This run uses the ASAP7 PDK with modified .lib files. The gates' delay, capacitance and power values were changed, so the results differ from those of the original ASAP7. The other PDK files (.lef, .gds, wire RC) are unchanged.

**src/rtl/branch_resolve_pkg.sv**
```systemverilog
// Shared opcode and comparator encodings for branch resolution, plus the
// target arithmetic used by the resolve unit.
package branch_resolve_pkg;

    // Branch opcodes
    localparam logic [2:0] BR_NONE = 3'd0;
    localparam logic [2:0] BEQ     = 3'd1;
    localparam logic [2:0] BNE     = 3'd2;
    localparam logic [2:0] BLT     = 3'd3;
    localparam logic [2:0] BGE     = 3'd4;
    localparam logic [2:0] BGT     = 3'd5;
    localparam logic [2:0] BLE     = 3'd6;
    localparam logic [2:0] JMP     = 3'd7;

    // Comparator result codes; 2'd3 is not a valid comparison outcome
    localparam logic [1:0] EQ = 2'd0;
    localparam logic [1:0] LT = 2'd1;
    localparam logic [1:0] GT = 2'd2;

    // Branch target: PC plus sign-extended offset, wrapping silently at 2^32
    function automatic logic [31:0] br_target(input logic [31:0] pc,
                                              input logic [31:0] imm);
        return pc + imm;
    endfunction

endpackage

```
**src/rtl/branch_resolve_cond.sv**
```systemverilog
// br_cond: combinational taken decoder, (opcode, comparator result) -> taken.
// Unconditional jumps ignore the comparator; conditional ops with an
// unrecognised comparator code resolve not taken.
module branch_resolve_cond
    import branch_resolve_pkg::*;
(
    input  logic [2:0] br_op_i,
    input  logic [1:0] branch_i,
    output logic       taken_o
);

    // Decode the taken condition for each opcode
    always_comb begin
        taken_o = 1'b0;
        case (br_op_i)
            BEQ:     taken_o = (branch_i == EQ);
            BNE:     taken_o = (branch_i == LT) || (branch_i == GT);
            BLT:     taken_o = (branch_i == LT);
            BGE:     taken_o = (branch_i == EQ) || (branch_i == GT);
            BGT:     taken_o = (branch_i == GT);
            BLE:     taken_o = (branch_i == EQ) || (branch_i == LT);
            JMP:     taken_o = 1'b1;
            default: taken_o = 1'b0;
        endcase
    end

endmodule

```
**src/rtl/branch_resolve.sv**
```systemverilog
// Branch resolve unit: accepts a branch from EX, decides taken, issues a held
// redirect to fetch over ready/valid, then flushes IF/ID for a fixed number of
// cycles. Keeps saturating resolved/taken statistics.
//
// state    | meaning
// ---------+-----------------------------------------------------------
// IDLE     | ready to accept a branch from EX
// REDIRECT | redirect target offered to fetch, waiting for ready
// FLUSH    | flush_o high, down-counter running to terminal count 1
module branch_resolve
    import branch_resolve_pkg::*;
#(
    parameter int unsigned FLUSH_CYCLES = 2,
    parameter int unsigned CNT_W        = 16
) (
    input  logic             clk,
    input  logic             rst,
    input  logic             valid_i,
    input  logic             stall_i,
    input  logic [2:0]       br_op_i,
    input  logic [1:0]       branch_i,
    input  logic [31:0]      pc_i,
    input  logic [31:0]      imm_i,
    output logic             busy_o,
    output logic             redirect_valid_o,
    output logic [31:0]      redirect_pc_o,
    input  logic             redirect_ready_i,
    output logic             flush_o,
    output logic [CNT_W-1:0] branch_cnt_o,
    output logic [CNT_W-1:0] taken_cnt_o
);

    localparam logic [1:0] IDLE     = 2'd0;
    localparam logic [1:0] REDIRECT = 2'd1;
    localparam logic [1:0] FLUSH    = 2'd2;

    localparam logic [2:0]       FLUSH_LOAD = 3'(FLUSH_CYCLES);
    localparam logic [CNT_W-1:0] CNT_MAX    = '1;

    logic [1:0] state_q;
    logic [1:0] state_d;
    logic [2:0] flush_cnt_q;
    logic       taken;
    logic       accept;
    logic       handshake;

    branch_resolve_cond u_br_cond (
        .br_op_i  (br_op_i),
        .branch_i (branch_i),
        .taken_o  (taken)
    );

    // Only an idle unit takes a new branch; BR_NONE is not a branch at all
    assign accept    = (state_q == IDLE) && valid_i && !stall_i && (br_op_i != BR_NONE);
    assign handshake = (state_q == REDIRECT) && redirect_ready_i;

    // Next-state decode
    always_comb begin
        state_d = state_q;
        case (state_q)
            IDLE: begin
                if (accept && taken) state_d = REDIRECT;
            end
            REDIRECT: begin
                if (redirect_ready_i) state_d = (FLUSH_CYCLES == 0) ? IDLE : FLUSH;
            end
            FLUSH: begin
                if (flush_cnt_q == 3'd1) state_d = IDLE;
            end
            default: state_d = IDLE;
        endcase
    end

    // State and registered status outputs, all derived from the next state
    always_ff @(posedge clk) begin
        if (rst) begin
            state_q          <= IDLE;
            busy_o           <= 1'b0;
            redirect_valid_o <= 1'b0;
            flush_o          <= 1'b0;
        end else begin
            state_q          <= state_d;
            busy_o           <= (state_d != IDLE);
            redirect_valid_o <= (state_d == REDIRECT);
            flush_o          <= (state_d == FLUSH);
        end
    end

    // Flush down-counter, loaded when fetch takes the redirect
    always_ff @(posedge clk) begin
        if (rst) begin
            flush_cnt_q <= 3'd0;
        end else if (handshake) begin
            flush_cnt_q <= FLUSH_LOAD;
        end else if ((state_q == FLUSH) && (flush_cnt_q != 3'd0)) begin
            flush_cnt_q <= flush_cnt_q - 3'd1;
        end
    end

    // Target register; holds steady for the whole redirect window
    always_ff @(posedge clk) begin
        if (rst) begin
            redirect_pc_o <= 32'd0;
        end else if (accept && taken) begin
            redirect_pc_o <= br_target(pc_i, imm_i);
        end
    end

    // Saturating statistics counters
    always_ff @(posedge clk) begin
        if (rst) begin
            branch_cnt_o <= '0;
            taken_cnt_o  <= '0;
        end else if (accept) begin
            if (branch_cnt_o != CNT_MAX) branch_cnt_o <= branch_cnt_o + 1'b1;
            if (taken && (taken_cnt_o != CNT_MAX)) taken_cnt_o <= taken_cnt_o + 1'b1;
        end
    end

endmodule

```
**config.mk**
```make
export PLATFORM = asap7
export DESIGN_NAME = branch_resolve
export DESIGN_NICKNAME = d
export VERILOG_FILES = /design/src/rtl/branch_resolve_pkg.sv /design/src/rtl/branch_resolve_cond.sv /design/src/rtl/branch_resolve.sv
export SDC_FILE = /design/constraint.sdc
export NUM_CORES = 1
export LEC_CHECK = 0
export BC_NLDM_LIB_FILES = /design/modified/asap7sc7p5t_AO_RVT_FF_nldm_211120.lib /design/modified/asap7sc7p5t_INVBUF_RVT_FF_nldm_220122.lib /design/modified/asap7sc7p5t_OA_RVT_FF_nldm_211120.lib /design/modified/asap7sc7p5t_SIMPLE_RVT_FF_nldm_211120.lib /design/modified/asap7sc7p5t_SEQ_RVT_FF_nldm_220123.lib
export CAP_MARGIN = 20
export CORE_MARGIN = 3
export CORE_UTILIZATION = 60
export CORNER = BC
export CTS_BUF_LIST = BUFx8_ASAP7_75t_R
export CTS_CLUSTER_SIZE = 20
export DETAILED_ROUTE_END_ITERATION = 10
export DONT_BUFFER_PORTS = 1
export HOLD_SLACK_MARGIN = 10.0
export PLACE_DENSITY = 0.77
export SLEW_MARGIN = 20
export SYNTH_ARGS = -nofsm -noshare
export SYNTH_HDL_FRONTEND = slang
export SYNTH_HIERARCHICAL = 1
export SYNTH_MINIMUM_KEEP_SIZE = 0
export SYNTH_SLANG_ARGS = --single-unit
```
**constraint.sdc**
```tcl
# times in ps, capacitances in fF
create_clock -name clk -period 350 [get_ports clk]
set_input_delay 70 -clock clk [delete_from_list [all_inputs] [get_ports clk]]
set_output_delay 70 -clock clk [all_outputs]
set_load 2 [all_outputs]
```
**asap7_excerpts/config.mk**
```make
# Excerpt of asap7/config.mk
# The design's config.mk overrides what is set with ?=.
export DONT_USE_CELLS          = *x1p*_ASAP7* *xp*_ASAP7*
export DONT_USE_CELLS          += SDF* ICG*
export IO_PLACER_H             ?= M4
export IO_PLACER_V             ?= M5
export MIN_ROUTING_LAYER       ?= M2
export MIN_CLK_ROUTING_LAYER   ?= M4
export MAX_ROUTING_LAYER       ?= M7
```
**asap7_excerpts/tech.lef**
```lef
# Excerpt of asap7/lef/asap7_tech_1x_201209.lef
LAYER M2
  TYPE ROUTING ;
  DIRECTION HORIZONTAL ;
  WIDTH 0.018 ;
  PITCH 0.045 0.036 ;
END M2
LAYER M3
  TYPE ROUTING ;
  DIRECTION VERTICAL ;
  PITCH 0.036 ;
  WIDTH 0.018 ;
END M3
LAYER M4
  TYPE ROUTING ;
  DIRECTION HORIZONTAL ;
  PITCH 0.048 ;
  WIDTH 0.024 ;
END M4
LAYER M5
  TYPE ROUTING ;
  DIRECTION VERTICAL ;
  PITCH 0.048 ;
  WIDTH 0.024 ;
END M5
LAYER M6
  TYPE ROUTING ;
  DIRECTION HORIZONTAL ;
  PITCH 0.064 ;
  WIDTH 0.032 ;
END M6
LAYER M7
  TYPE ROUTING ;
  DIRECTION VERTICAL ;
  PITCH 0.064 ;
  WIDTH 0.032 ;
  TYPE ROUTING ;
  DIRECTION VERTICAL ;
END M7
# Excerpt of asap7/lef/asap7sc7p5t_28_R_1x_220121a.lef
SITE asap7sc7p5t
  CLASS CORE ;
  SIZE 0.054 BY 0.270 ;
END asap7sc7p5t
```
**asap7_excerpts/setRC.tcl**
```tcl
# Excerpt of asap7/setRC.tcl
# Resistance in kohm and capacitance in fF, per um of wire. Final timing uses extracted values instead.
set_layer_rc -layer M2 -resistance 4.62311E-02 -capacitance 1.84542E-01
set_layer_rc -layer M3 -resistance 3.63251E-02 -capacitance 1.53955E-01
set_layer_rc -layer M4 -resistance 2.03083E-02 -capacitance 1.89434E-01
set_layer_rc -layer M5 -resistance 1.93005E-02 -capacitance 1.71593E-01
set_layer_rc -layer M6 -resistance 1.18619E-02 -capacitance 1.76146E-01
set_layer_rc -layer M7 -resistance 1.25311E-02 -capacitance 1.47030E-01
set_wire_rc -signal -resistance 3.23151E-02 -capacitance 1.73323E-01
set_wire_rc -clock -resistance 5.13971E-02 -capacitance 1.44549E-01
```
**asap7_excerpts/modified/cells.lib**
```liberty
/* Modified .lib (not the original ASAP7 values) */
/* An excerpt, not the whole library; the values are the modified ones that the flow read. Cells:
   for some kinds of gate, the type with the most instances after synthesis. It also covers part of
   the worst setup path after layout. Some of that path's arcs have their delay table, with only the
   index points near the path's slews and loads. Where several tables fit an arc's edges, the
   slowest sets its delay; tables that set no delay on this path are left out. Further tables are
   examples, with their first few index points only. Units and nominal conditions, the same in each
   file, are given once. Other cells, attributes and tables are omitted. */
/* /design/modified/asap7sc7p5t_AO_RVT_FF_nldm_211120.lib (modified) */
library (asap7sc7p5t_AO_RVT_FF_nldm_211120) {
  delay_model : table_lookup;
  capacitive_load_unit (1,ff);
  leakage_power_unit : "1pW";
  time_unit : "1ps";
  voltage_unit : "1V";
  nom_voltage : 0.77;
  lu_table_template (delay_template_7x7_x1) {
    variable_1 : input_net_transition;
    variable_2 : total_output_net_capacitance;
  }
  cell (AO21x1_ASAP7_75t_R) {
    area : 0.08748;
    leakage_power () {
      value : 128.764;
    }
    pin (Y) {
      direction : output;
      function : "(A1 * A2) + (B)";
      max_capacitance : 46.08;
    }
    pin (A1) {
      direction : input;
      capacitance : 0.595208;
    }
    pin (A2) {
      direction : input;
      capacitance : 0.608806;
    }
    pin (B) {
      direction : input;
      capacitance : 0.609084;
    }
  }
  cell (AOI211x1_ASAP7_75t_R) {
    area : 0.17496;
    pin (Y) {
      direction : output;
      function : "(!A1 * !B * !C) + (!A2 * !B * !C)";
      max_capacitance : 46.08;
      timing () {
        related_pin : "B";
        timing_sense : negative_unate;
        timing_type : combinational;
        when : "(!A1 * A2 * !C)";
        cell_fall (delay_template_7x7_x1) {
          index_1 ("5, 10, 20");
          index_2 ("0.72, 1.44");
          values ( \
            "6.54906, 8.30871", \
            "8.09396, 9.86091", \
            "10.3934, 12.6352" \
          );
        }
      }
    }
    pin (A1) {
      direction : input;
      capacitance : 0.879139;
    }
    pin (A2) {
      direction : input;
      capacitance : 0.95712;
    }
    pin (B) {
      direction : input;
      capacitance : 0.93607;
    }
    pin (C) {
      direction : input;
      capacitance : 1.01729;
    }
  }
}
/* /design/modified/asap7sc7p5t_INVBUF_RVT_FF_nldm_220122.lib (modified) */
library (asap7sc7p5t_INVBUF_RVT_FF_nldm_211120) {
  lu_table_template (delay_template_7x7_x1) {
    variable_1 : input_net_transition;
    variable_2 : total_output_net_capacitance;
  }
  cell (BUFx2_ASAP7_75t_R) {
    area : 0.0729;
    leakage_power () {
      value : 101.765;
    }
    pin (Y) {
      direction : output;
      function : "A";
      max_capacitance : 92.16;
    }
    pin (A) {
      direction : input;
      capacitance : 0.594353;
    }
  }
  cell (BUFx3_ASAP7_75t_R) {
    area : 0.08748;
    pin (Y) {
      direction : output;
      function : "A";
      max_capacitance : 92.16;
      timing () {
        related_pin : "A";
        timing_sense : positive_unate;
        timing_type : combinational;
        cell_rise (delay_template_7x7_x1) {
          index_1 ("10, 20");
          index_2 ("11.52, 23.04, 46.08");
          values ( \
            "24.3498, 35.2508, 56.864", \
            "27.198, 38.1027, 59.7322" \
          );
        }
      }
    }
    pin (A) {
      direction : input;
      capacitance : 0.714318;
    }
  }
  cell (INVx1_ASAP7_75t_R) {
    area : 0.04374;
    leakage_power () {
      value : 47.2935;
    }
    pin (Y) {
      direction : output;
      function : "!A";
      max_capacitance : 46.08;
      timing () {
        related_pin : "A";
        timing_sense : negative_unate;
        timing_type : combinational;
        cell_rise (delay_template_7x7_x1) {
          index_1 ("5, 10");
          index_2 ("0.72, 1.44");
          values ( \
            "5.61139, 7.74504", \
            "7.20825, 9.56193" \
          );
        }
      }
    }
    pin (A) {
      direction : input;
      capacitance : 0.758925;
    }
  }
}
/* /design/modified/asap7sc7p5t_OA_RVT_FF_nldm_211120.lib (modified) */
library (asap7sc7p5t_OA_RVT_FF_nldm_211120) {
  lu_table_template (delay_template_7x7_x1) {
    variable_1 : input_net_transition;
    variable_2 : total_output_net_capacitance;
  }
  cell (OA211x2_ASAP7_75t_R) {
    area : 0.11664;
    leakage_power () {
      value : 230.727;
    }
    pin (Y) {
      direction : output;
      function : "(A1 * B * C) + (A2 * B * C)";
      max_capacitance : 92.16;
      timing () {
        related_pin : "B";
        timing_sense : positive_unate;
        timing_type : combinational;
        when : "(A1 * A2 * C)";
        cell_fall (delay_template_7x7_x1) {
          index_1 ("5, 10");
          index_2 ("1.44, 2.88, 5.76");
          values ( \
            "25.8266, 28.7343, 33.3531", \
            "27.426, 30.3304, 34.9598" \
          );
        }
      }
    }
    pin (A1) {
      direction : input;
      capacitance : 0.524931;
    }
    pin (A2) {
      direction : input;
      capacitance : 0.553306;
    }
    pin (B) {
      direction : input;
      capacitance : 0.423906;
    }
    pin (C) {
      direction : input;
      capacitance : 0.433843;
    }
  }
}
/* /design/modified/asap7sc7p5t_SIMPLE_RVT_FF_nldm_211120.lib (modified) */
library (asap7sc7p5t_SIMPLE_RVT_FF_nldm_250407) {
  lu_table_template (delay_template_7x7) {
    variable_1 : input_net_transition;
    variable_2 : total_output_net_capacitance;
  }
  power_lut_template (power_template_7x7) {
    variable_1 : input_transition_time;
    variable_2 : total_output_net_capacitance;
  }
  cell (AND2x2_ASAP7_75t_R) {
    area : 0.08748;
    cell_leakage_power : 189.176;
    leakage_power () {
      value : 189.176;
    }
    pin (Y) {
      direction : output;
      function : "(A * B)";
      max_capacitance : 92.16;
      internal_power () {
        related_pin : "B";
        rise_power (power_template_7x7) {
          index_1 ("5, 10");
          index_2 ("1.44, 2.88, 5.76");
          values ( \
            "0.710293, 0.734012, 0.756842", \
            "0.699553, 0.720286, 0.745426" \
          );
        }
      }
    }
    pin (A) {
      direction : input;
      capacitance : 0.610769;
    }
    pin (B) {
      direction : input;
      capacitance : 0.623172;
    }
  }
  cell (AND3x1_ASAP7_75t_R) {
    area : 0.08748;
    pin (Y) {
      direction : output;
      function : "(A * B * C)";
      max_capacitance : 46.08;
      timing () {
        related_pin : "A";
        timing_sense : positive_unate;
        timing_type : combinational;
        cell_rise (delay_template_7x7) {
          index_1 ("40, 80, 160, 320");
          index_2 ("0.72, 1.44");
          values ( \
            "14.6537, 16.3113", \
            "17.6994, 19.3741", \
            "21.9636, 23.7418", \
            "27.9382, 29.9404" \
          );
        }
      }
    }
    pin (A) {
      direction : input;
      capacitance : 0.705588;
    }
    pin (B) {
      direction : input;
      capacitance : 0.661443;
    }
    pin (C) {
      direction : input;
      capacitance : 0.69705;
    }
  }
  cell (MAJx2_ASAP7_75t_R) {
    area : 0.13122;
    cell_leakage_power : 154.888;
    leakage_power () {
      value : 154.888;
    }
    pin (Y) {
      direction : output;
      function : "(A * B) + (A * C) + (B * C)";
      max_capacitance : 92.16;
      timing () {
        related_pin : "A";
        timing_sense : positive_unate;
        timing_type : combinational;
        cell_rise (delay_template_7x7) {
          index_1 ("5, 10");
          index_2 ("1.44, 2.88, 5.76");
          values ( \
            "10.8848, 12.5688, 15.4497", \
            "11.8308, 13.5122, 16.386" \
          );
        }
      }
    }
    pin (A) {
      direction : input;
      capacitance : 0.81851;
    }
    pin (B) {
      direction : input;
      capacitance : 1.55087;
    }
    pin (C) {
      direction : input;
      capacitance : 1.33555;
    }
  }
  cell (NAND2x1_ASAP7_75t_R) {
    area : 0.08748;
    cell_leakage_power : 97.8506;
    leakage_power () {
      value : 97.8506;
    }
    pin (Y) {
      direction : output;
      function : "(!A) + (!B)";
      max_capacitance : 46.08;
      timing () {
        related_pin : "A";
        timing_sense : negative_unate;
        timing_type : combinational;
        cell_rise (delay_template_7x7) {
          index_1 ("5, 10, 20");
          index_2 ("0.72, 1.44");
          values ( \
            "5.81621, 7.3179", \
            "7.04549, 8.55615", \
            "9.22072, 11.0182" \
          );
        }
      }
    }
    pin (A) {
      direction : input;
      capacitance : 1.39188;
    }
    pin (B) {
      direction : input;
      capacitance : 1.39391;
    }
  }
  cell (NOR2x1_ASAP7_75t_R) {
    area : 0.08748;
    cell_leakage_power : 85.3236;
    leakage_power () {
      value : 85.3236;
    }
    pin (Y) {
      direction : output;
      function : "(!A * !B)";
      max_capacitance : 46.08;
      timing () {
        related_pin : "A";
        timing_sense : negative_unate;
        timing_type : combinational;
        cell_rise (delay_template_7x7) {
          index_1 ("5, 10");
          index_2 ("0.72, 1.44");
          values ( \
            "5.21697, 6.66946", \
            "6.15405, 7.6529" \
          );
        }
      }
    }
    pin (A) {
      direction : input;
      capacitance : 1.10033;
    }
    pin (B) {
      direction : input;
      capacitance : 1.11523;
    }
  }
  cell (OR2x2_ASAP7_75t_R) {
    area : 0.08748;
    cell_leakage_power : 221.074;
    leakage_power () {
      value : 221.074;
    }
    pin (Y) {
      direction : output;
      function : "(A) + (B)";
      max_capacitance : 92.16;
    }
    pin (A) {
      direction : input;
      capacitance : 0.585601;
    }
    pin (B) {
      direction : input;
      capacitance : 0.583483;
    }
  }
  cell (OR3x1_ASAP7_75t_R) {
    area : 0.08748;
    pin (Y) {
      direction : output;
      function : "(A) + (B) + (C)";
      max_capacitance : 46.08;
      timing () {
        related_pin : "C";
        timing_sense : positive_unate;
        timing_type : combinational;
        cell_fall (delay_template_7x7) {
          index_1 ("5, 10");
          index_2 ("0.72, 1.44");
          values ( \
            "11.8489, 13.3891", \
            "12.3795, 13.9192" \
          );
        }
      }
    }
    pin (A) {
      direction : input;
      capacitance : 0.666769;
    }
    pin (B) {
      direction : input;
      capacitance : 0.625451;
    }
    pin (C) {
      direction : input;
      capacitance : 0.659193;
    }
  }
  cell (XOR2x2_ASAP7_75t_R) {
    area : 0.16038;
    cell_leakage_power : 326.48;
    leakage_power () {
      value : 326.48;
    }
    pin (Y) {
      direction : output;
      function : "(A * !B) + (!A * B)";
      max_capacitance : 92.16;
      timing () {
        related_pin : "A";
        timing_sense : non_unate;
        timing_type : combinational;
        cell_rise (delay_template_7x7) {
          index_1 ("5, 10, 20");
          index_2 ("1.44, 2.88");
          values ( \
            "14.7867, 16.4416", \
            "15.7259, 17.3835", \
            "17.3595, 19.0184" \
          );
        }
      }
      internal_power () {
        related_pin : "B";
        rise_power (power_template_7x7) {
          index_1 ("5, 10");
          index_2 ("1.44, 2.88, 5.76");
          values ( \
            "1.83778, 1.85697, 1.88864", \
            "1.82038, 1.84345, 1.86851" \
          );
        }
      }
    }
    pin (A) {
      direction : input;
      capacitance : 1.32445;
    }
    pin (B) {
      direction : input;
      capacitance : 1.43871;
    }
  }
}
/* /design/modified/asap7sc7p5t_SEQ_RVT_FF_nldm_220123.lib (modified) */
library (asap7sc7p5t_SEQ_RVT_FF_nldm_220123) {
  lu_table_template (delay_template_7x7) {
    variable_1 : input_net_transition;
    variable_2 : total_output_net_capacitance;
  }
  power_lut_template (passive_power_template_7x1) {
    variable_1 : input_transition_time;
  }
  cell (DFFHQNx1_ASAP7_75t_R) {
    area : 0.2916;
    leakage_power () {
      value : 311.945;
    }
    pin (QN) {
      direction : output;
      function : "IQN";
      max_capacitance : 46.08;
      timing () {
        related_pin : "CLK";
        timing_sense : non_unate;
        timing_type : rising_edge;
        cell_rise (delay_template_7x7) {
          index_1 ("5, 10");
          index_2 ("0.72, 1.44, 2.88");
          values ( \
            "22.6158, 24.8478, 28.497", \
            "23.6696, 25.8749, 29.5284" \
          );
        }
      }
    }
    pin (CLK) {
      direction : input;
      capacitance : 0.51679;
      internal_power () {
        when : "(!D * !QN)";
        fall_power (passive_power_template_7x1) {
          index_1 ("5, 10");
          values ( \
            "1.03651, 1.02815" \
          );
        }
      }
    }
    pin (D) {
      direction : input;
      capacitance : 0.615136;
    }
    ff (IQN,IQNN) {
      clocked_on : "CLK";
      next_state : "!D";
    }
  }
}
```
(results with the modified .lib)
* The excerpt's cells in the synthesized netlist
Cells by type:
- INVx1 | number 90, area 3.937 µm²
- AND2x2 | number 71, area 6.211 µm²
- DFFHQNx1 | number 70, area 20.412 µm²
- AO21x1 | number 53, area 4.636 µm²
- XOR2x2 | number 40, area 6.415 µm²
- AND3x1 | number 35, area 3.062 µm²
- OR2x2 | number 31, area 2.712 µm²
- OA211x2 | number 29, area 3.383 µm²
- OR3x1 | number 27, area 2.362 µm²
- MAJx2 | number 26, area 3.412 µm²
- NAND2x1 | number 26, area 2.274 µm²
- BUFx2 | number 19, area 1.385 µm²
- NOR2x1 | number 7, area 0.612 µm²
- AOI211x1 | number 4, area 0.700 µm²
- other types (23) | number 146, area 20.150 µm²
- all cells | number 674, area 81.663 µm²

* Slew, load and delay along the final worst setup path
With extracted wires. A load is pins plus wire; the timer also models wire resistance, so a delay can differ from the table's value at that load.
Start of the path: path kind input -> register, input arrival 70.0 ps
Arc by arc:
- OR3x1 | pins C -> Y, transitions fall -> fall, wire delay to the input 0.3 ps, slew at the input 1.0 ps, fanout 1, load capacitance 0.54 fF, cell delay 11.0 ps
- OA211x2 | pins B -> Y, transitions fall -> fall, wire delay to the input 0.0 ps, slew at the input 4.5 ps, fanout 1, load capacitance 0.90 fF, cell delay 24.6 ps
- INVx1 | pins A -> Y, transitions fall -> rise, wire delay to the input 0.1 ps, slew at the input 9.8 ps, fanout 1, load capacitance 0.58 fF, cell delay 6.7 ps
- AO32x2 | pins A2 -> Y, transitions rise -> rise, wire delay to the input 0.0 ps, slew at the input 7.2 ps, fanout 2, load capacitance 2.21 fF, cell delay 22.7 ps
- AND5x1 | pins C -> Y, transitions rise -> rise, wire delay to the input 0.2 ps, slew at the input 13.6 ps, fanout 2, load capacitance 1.87 fF, cell delay 20.5 ps
- BUFx3 | pins A -> Y, transitions rise -> rise, wire delay to the input 0.3 ps, slew at the input 11.7 ps, fanout 36, load capacitance 33.50 fF, cell delay 39.9 ps
- AND3x1 | pins A -> Y, transitions rise -> rise, wire delay to the input 6.7 ps, slew at the input 83.7 ps, fanout 1, load capacitance 0.99 fF, cell delay 18.5 ps
- AOI211x1 | pins B -> Y, transitions rise -> fall, wire delay to the input 0.1 ps, slew at the input 7.5 ps, fanout 1, load capacitance 0.64 fF, cell delay 7.1 ps
- OA211x2 | pins C -> Y, transitions fall -> fall, wire delay to the input 0.1 ps, slew at the input 29.8 ps, fanout 1, load capacitance 0.68 fF, cell delay 34.2 ps
End of the path: data arrival time 263.1 ps, data required time 389.8 ps, slack 126.7 ps

(results with the modified .lib)
==> impl_metrics.csv <==
group,metric,value,unit
critical_path,worst_path_most_repeated_cell,"OA211x2",
pwr,p_leak,0.108,uW
global_route,grt_pass1_wl,2.82,mm
drt,wl,1.90,mm
sta,fin_skew,2.36,ps
drt,top_layer,"M5",
critical_path,crit_type,"input port to register",
sta,hold_viol,0,
clock_tree,cts-buffers-inserted,9,
synth,synth.net_count,749,
drt,wl_per_cell,2.51,um
clock_tree,cts_tree,"done",
die,initial_core_util,0.620,
critical_path,path_cells,"OR3x1 -> OA211x2 -> INVx1 -> AO32x2 -> AND5x1 -> BUFx3 -> AND3x1 -> AOI211x1 -> OA211x2",
global_route,first_global_vias,5450,
drt,dr_total_vias,5919,
layout,fillCellCount,717,
layout,area_growth,4.25,%
pwr,power_frac_seq,0.435,
drt,first_pass_iters,4,
pwr,p_int,815,uW
critical_path,slowest_stage,"BUFx3",
layout,drive_gt1_frac,0.415,
synth,synth.largest_area_cell,"DFFHQNx1",
synth,synth_commonest_cells,"INVx1 (90), AND2x2 (71), DFFHQNx1 (70), AO21x1 (53), XOR2x2 (40)",
sta,timing.fmax,4480,MHz
die,ios,141,
die,core_area,132,um^2
synth,synthTopCellsByArea,"DFFHQNx1 (25%), XOR2x2 (7.9%), AND2x2 (7.6%)",
sta,fin_crit_sh,0.638,
synth,synth-seq-cells,70,
pwr,p_sw,231,uW
synth,syn_area,81.7,um^2
synth,yosysUniqueCellTypes,37,
clock_tree,path_clk_slew,11,ps
synth,ys.flop_type,"DFFHQNx1",
placement,dp_hpwl,1.62,mm
critical_path,end_kind,"register",
layout,stdcell_area,85.1,um^2
outcome,status,"finished, final reports clean",
die,num_rows,42,
layout,n_antenna_cell,0,
critical_path,critPathMaxFanout,36,
clock_tree,hold_buffers,0,
critical_path,start_kind,"input port",
pwr,p_sw_frac,0.221,
placement,numPortBuffers,0,
critical_path,critPathTopFamily,"compound AO/OA/AOI/OAI gates",
die,fp.dieW,17.7,um
critical_path,cp.buffers_inverters,2,
pwr,vdd_drop_max,0.00398,V
drt,m3_length,867,um
global_route,grt_max_degree,37,
job,maxCapViolations,0,
pwr,finalPower,1050,uW
critical_path,required,390,ps
clock_tree,clk_path_buf_depth,2,
sta,rsz0062_at_grt,"false",
pwr,combinationalPowerShare,0.268,
synth,ys_seq_area_frac,0.250,
global_route,grt_overflow,0,
clock_tree,htree_levels,3,
critical_path,crit_arrival,263,ps
global_route,track_usage,0.0714,
clock_tree,cts_resized,0,
synth,yosysTopAreaCellShare,0.250,
synth,netlist_instances,674,
pwr,p_clk_frac,0.297,
synth,syn_avg_cell_area,0.121,um^2
sta,fin_setup_tns,0,ps
drt,dr_wl_m4,284,um
sta,slew-limit-headroom,0.720,
critical_path,slowest_delay,40,ps
clock_tree,clockRootBuffer,"BUFx8",
placement,place.gp.congestion,0.551,
layout,nets,743,
drt,drc,0,
sta,slew_viol_final,0,
synth,async_flop_share,0,
clock_tree,insertion_delay,43,ps
die,dieArea,312,um^2
clock_tree,postCtsSetupBuffers,0,
drt,via_per_inst,7.82,
drt,wl_m2,603,um
placement,dpl_cell_area,82.8,um^2
drt,ant_nets,0,
clock_tree,clock_sinks,70,
sta,tightest_slew,89.5,ps
pwr,power_density,12300,mW/mm^2
sta,period_needed,223,ps
hold_path,min_path_type,"input port to register",
synth,synth_most_common_cell,"INVx1",
synth,ys_warn_count,33,
sta,finalSetupViolations,0,
drt,drt_iter0_drc,165,
die,die-height,17.7,um
placed cells by master (no fill, tap or decap), types with 3 or more instances in the layout:
cell type / synthesis / final
OA211x2: 29 / 29
OA21x2: 19 / 19
OR2x2: 31 / 31
DFFHQNx1: 70 / 70
BUFx8: 0 / 12
AO31x2: 3 / 3
OR4x1: 5 / 5
NAND3x1: 3 / 3
AND3x1: 35 / 35
AO221x2: 3 / 3
AND5x1: 5 / 5
XOR2x2: 40 / 40
AOI211x1: 4 / 4
MAJx2: 26 / 26
AOI21x1: 17 / 17
AO221x1: 15 / 15
BUFx3: 0 / 4
OA31x2: 6 / 6
XNOR2x2: 24 / 24
AND4x1: 15 / 15
NOR3x1: 3 / 3
OAI21x1: 7 / 7
OR5x1: 4 / 4
AND2x2: 71 / 71
OR3x1: 27 / 27
NAND2x1: 26 / 26
NOR2x1: 7 / 7
INVx1: 90 / 91
AO211x2: 4 / 4
AO32x1: 3 / 3
AO21x1: 53 / 53
registers in the layout, indices dropped and copies added, names as in the netlist:
| register | flops |
|---|---|
| flush_o | 1 |
| flush_cnt_q | 3 |
| branch_cnt_o | 16 |
| redirect_pc_o | 32 |
| state_q | 1 |
| busy_o | 1 |
| taken_cnt_o | 16 |
routing by layer:
metal  global-route usage  up-vias
M7                      0        -
M6                      0        0
M5                 0.0344        0
M4                 0.0456      105
M3                  0.140      385
M2                  0.130     3100
M1                      -     2329
metrics by stage:
| stage | hold WS, ps | instances | utilization | worst slack, ps |
|---|---|---|---|---|
| after floorplan | 26.9 | 674 | - | 89.8 |
| after global placement | 27.7 | 741 | 0.629 | 83.5 |
| after detailed placement | 28.4 | 741 | 0.629 | 80.4 |
| after CTS | 26.2 | 757 | 0.647 | 128 |
| after global routing | 26.3 | 757 | 0.647 | 121 |
| final | 27.4 | 757 | 0.647 | 127 |
power groups by stage:
stage / logic [uW] / clock network, uW / registers (uW)
floorplan: 268 / 0 / 468
detailed placement: 281 / 0 / 468
finish: 281 / 310 / 455
CTS: 281 / 312 / 455
global placement: 279 / 0 / 468
global route: 291 / 321 / 455
final timing paths:
check / start / to / slack (ps) / cells after the start
worst min-delay path: rst / taken_cnt_o[4] / 27 / 1
worst max register to register: state_q[0] / redirect_pc_o[23] / 179 / 6
worst max-delay path: br_op_i[2] / redirect_pc_o[23] / 127 / 9
worst min register to register: branch_cnt_o[15] / branch_cnt_o[14] / 29 / 1
cells by family after synthesis:
group                      Yosys count  synth area share
AOI/OAI and AO/OA                  168             0.248
and+or+nand+nor                    234             0.264
adders and majority gates           27            0.0443
xor gates and xnor gates            64             0.126
buffers and inverters              111            0.0687
DFF                                 70             0.250
final cells by class:
cell class	count	area, um^2	share of cell area
multi-input combinational	493	55.6	0.654
sequential	70	20.4	0.240
inverter	90	3.94	0.0462
timing repair buffer	4	0.350	0.00411
clock inverter	4	0.248	0.00291
tap	84	2.45	0.0288
clock buffer	12	2.10	0.0247
(Power assumes the default switching activity.)
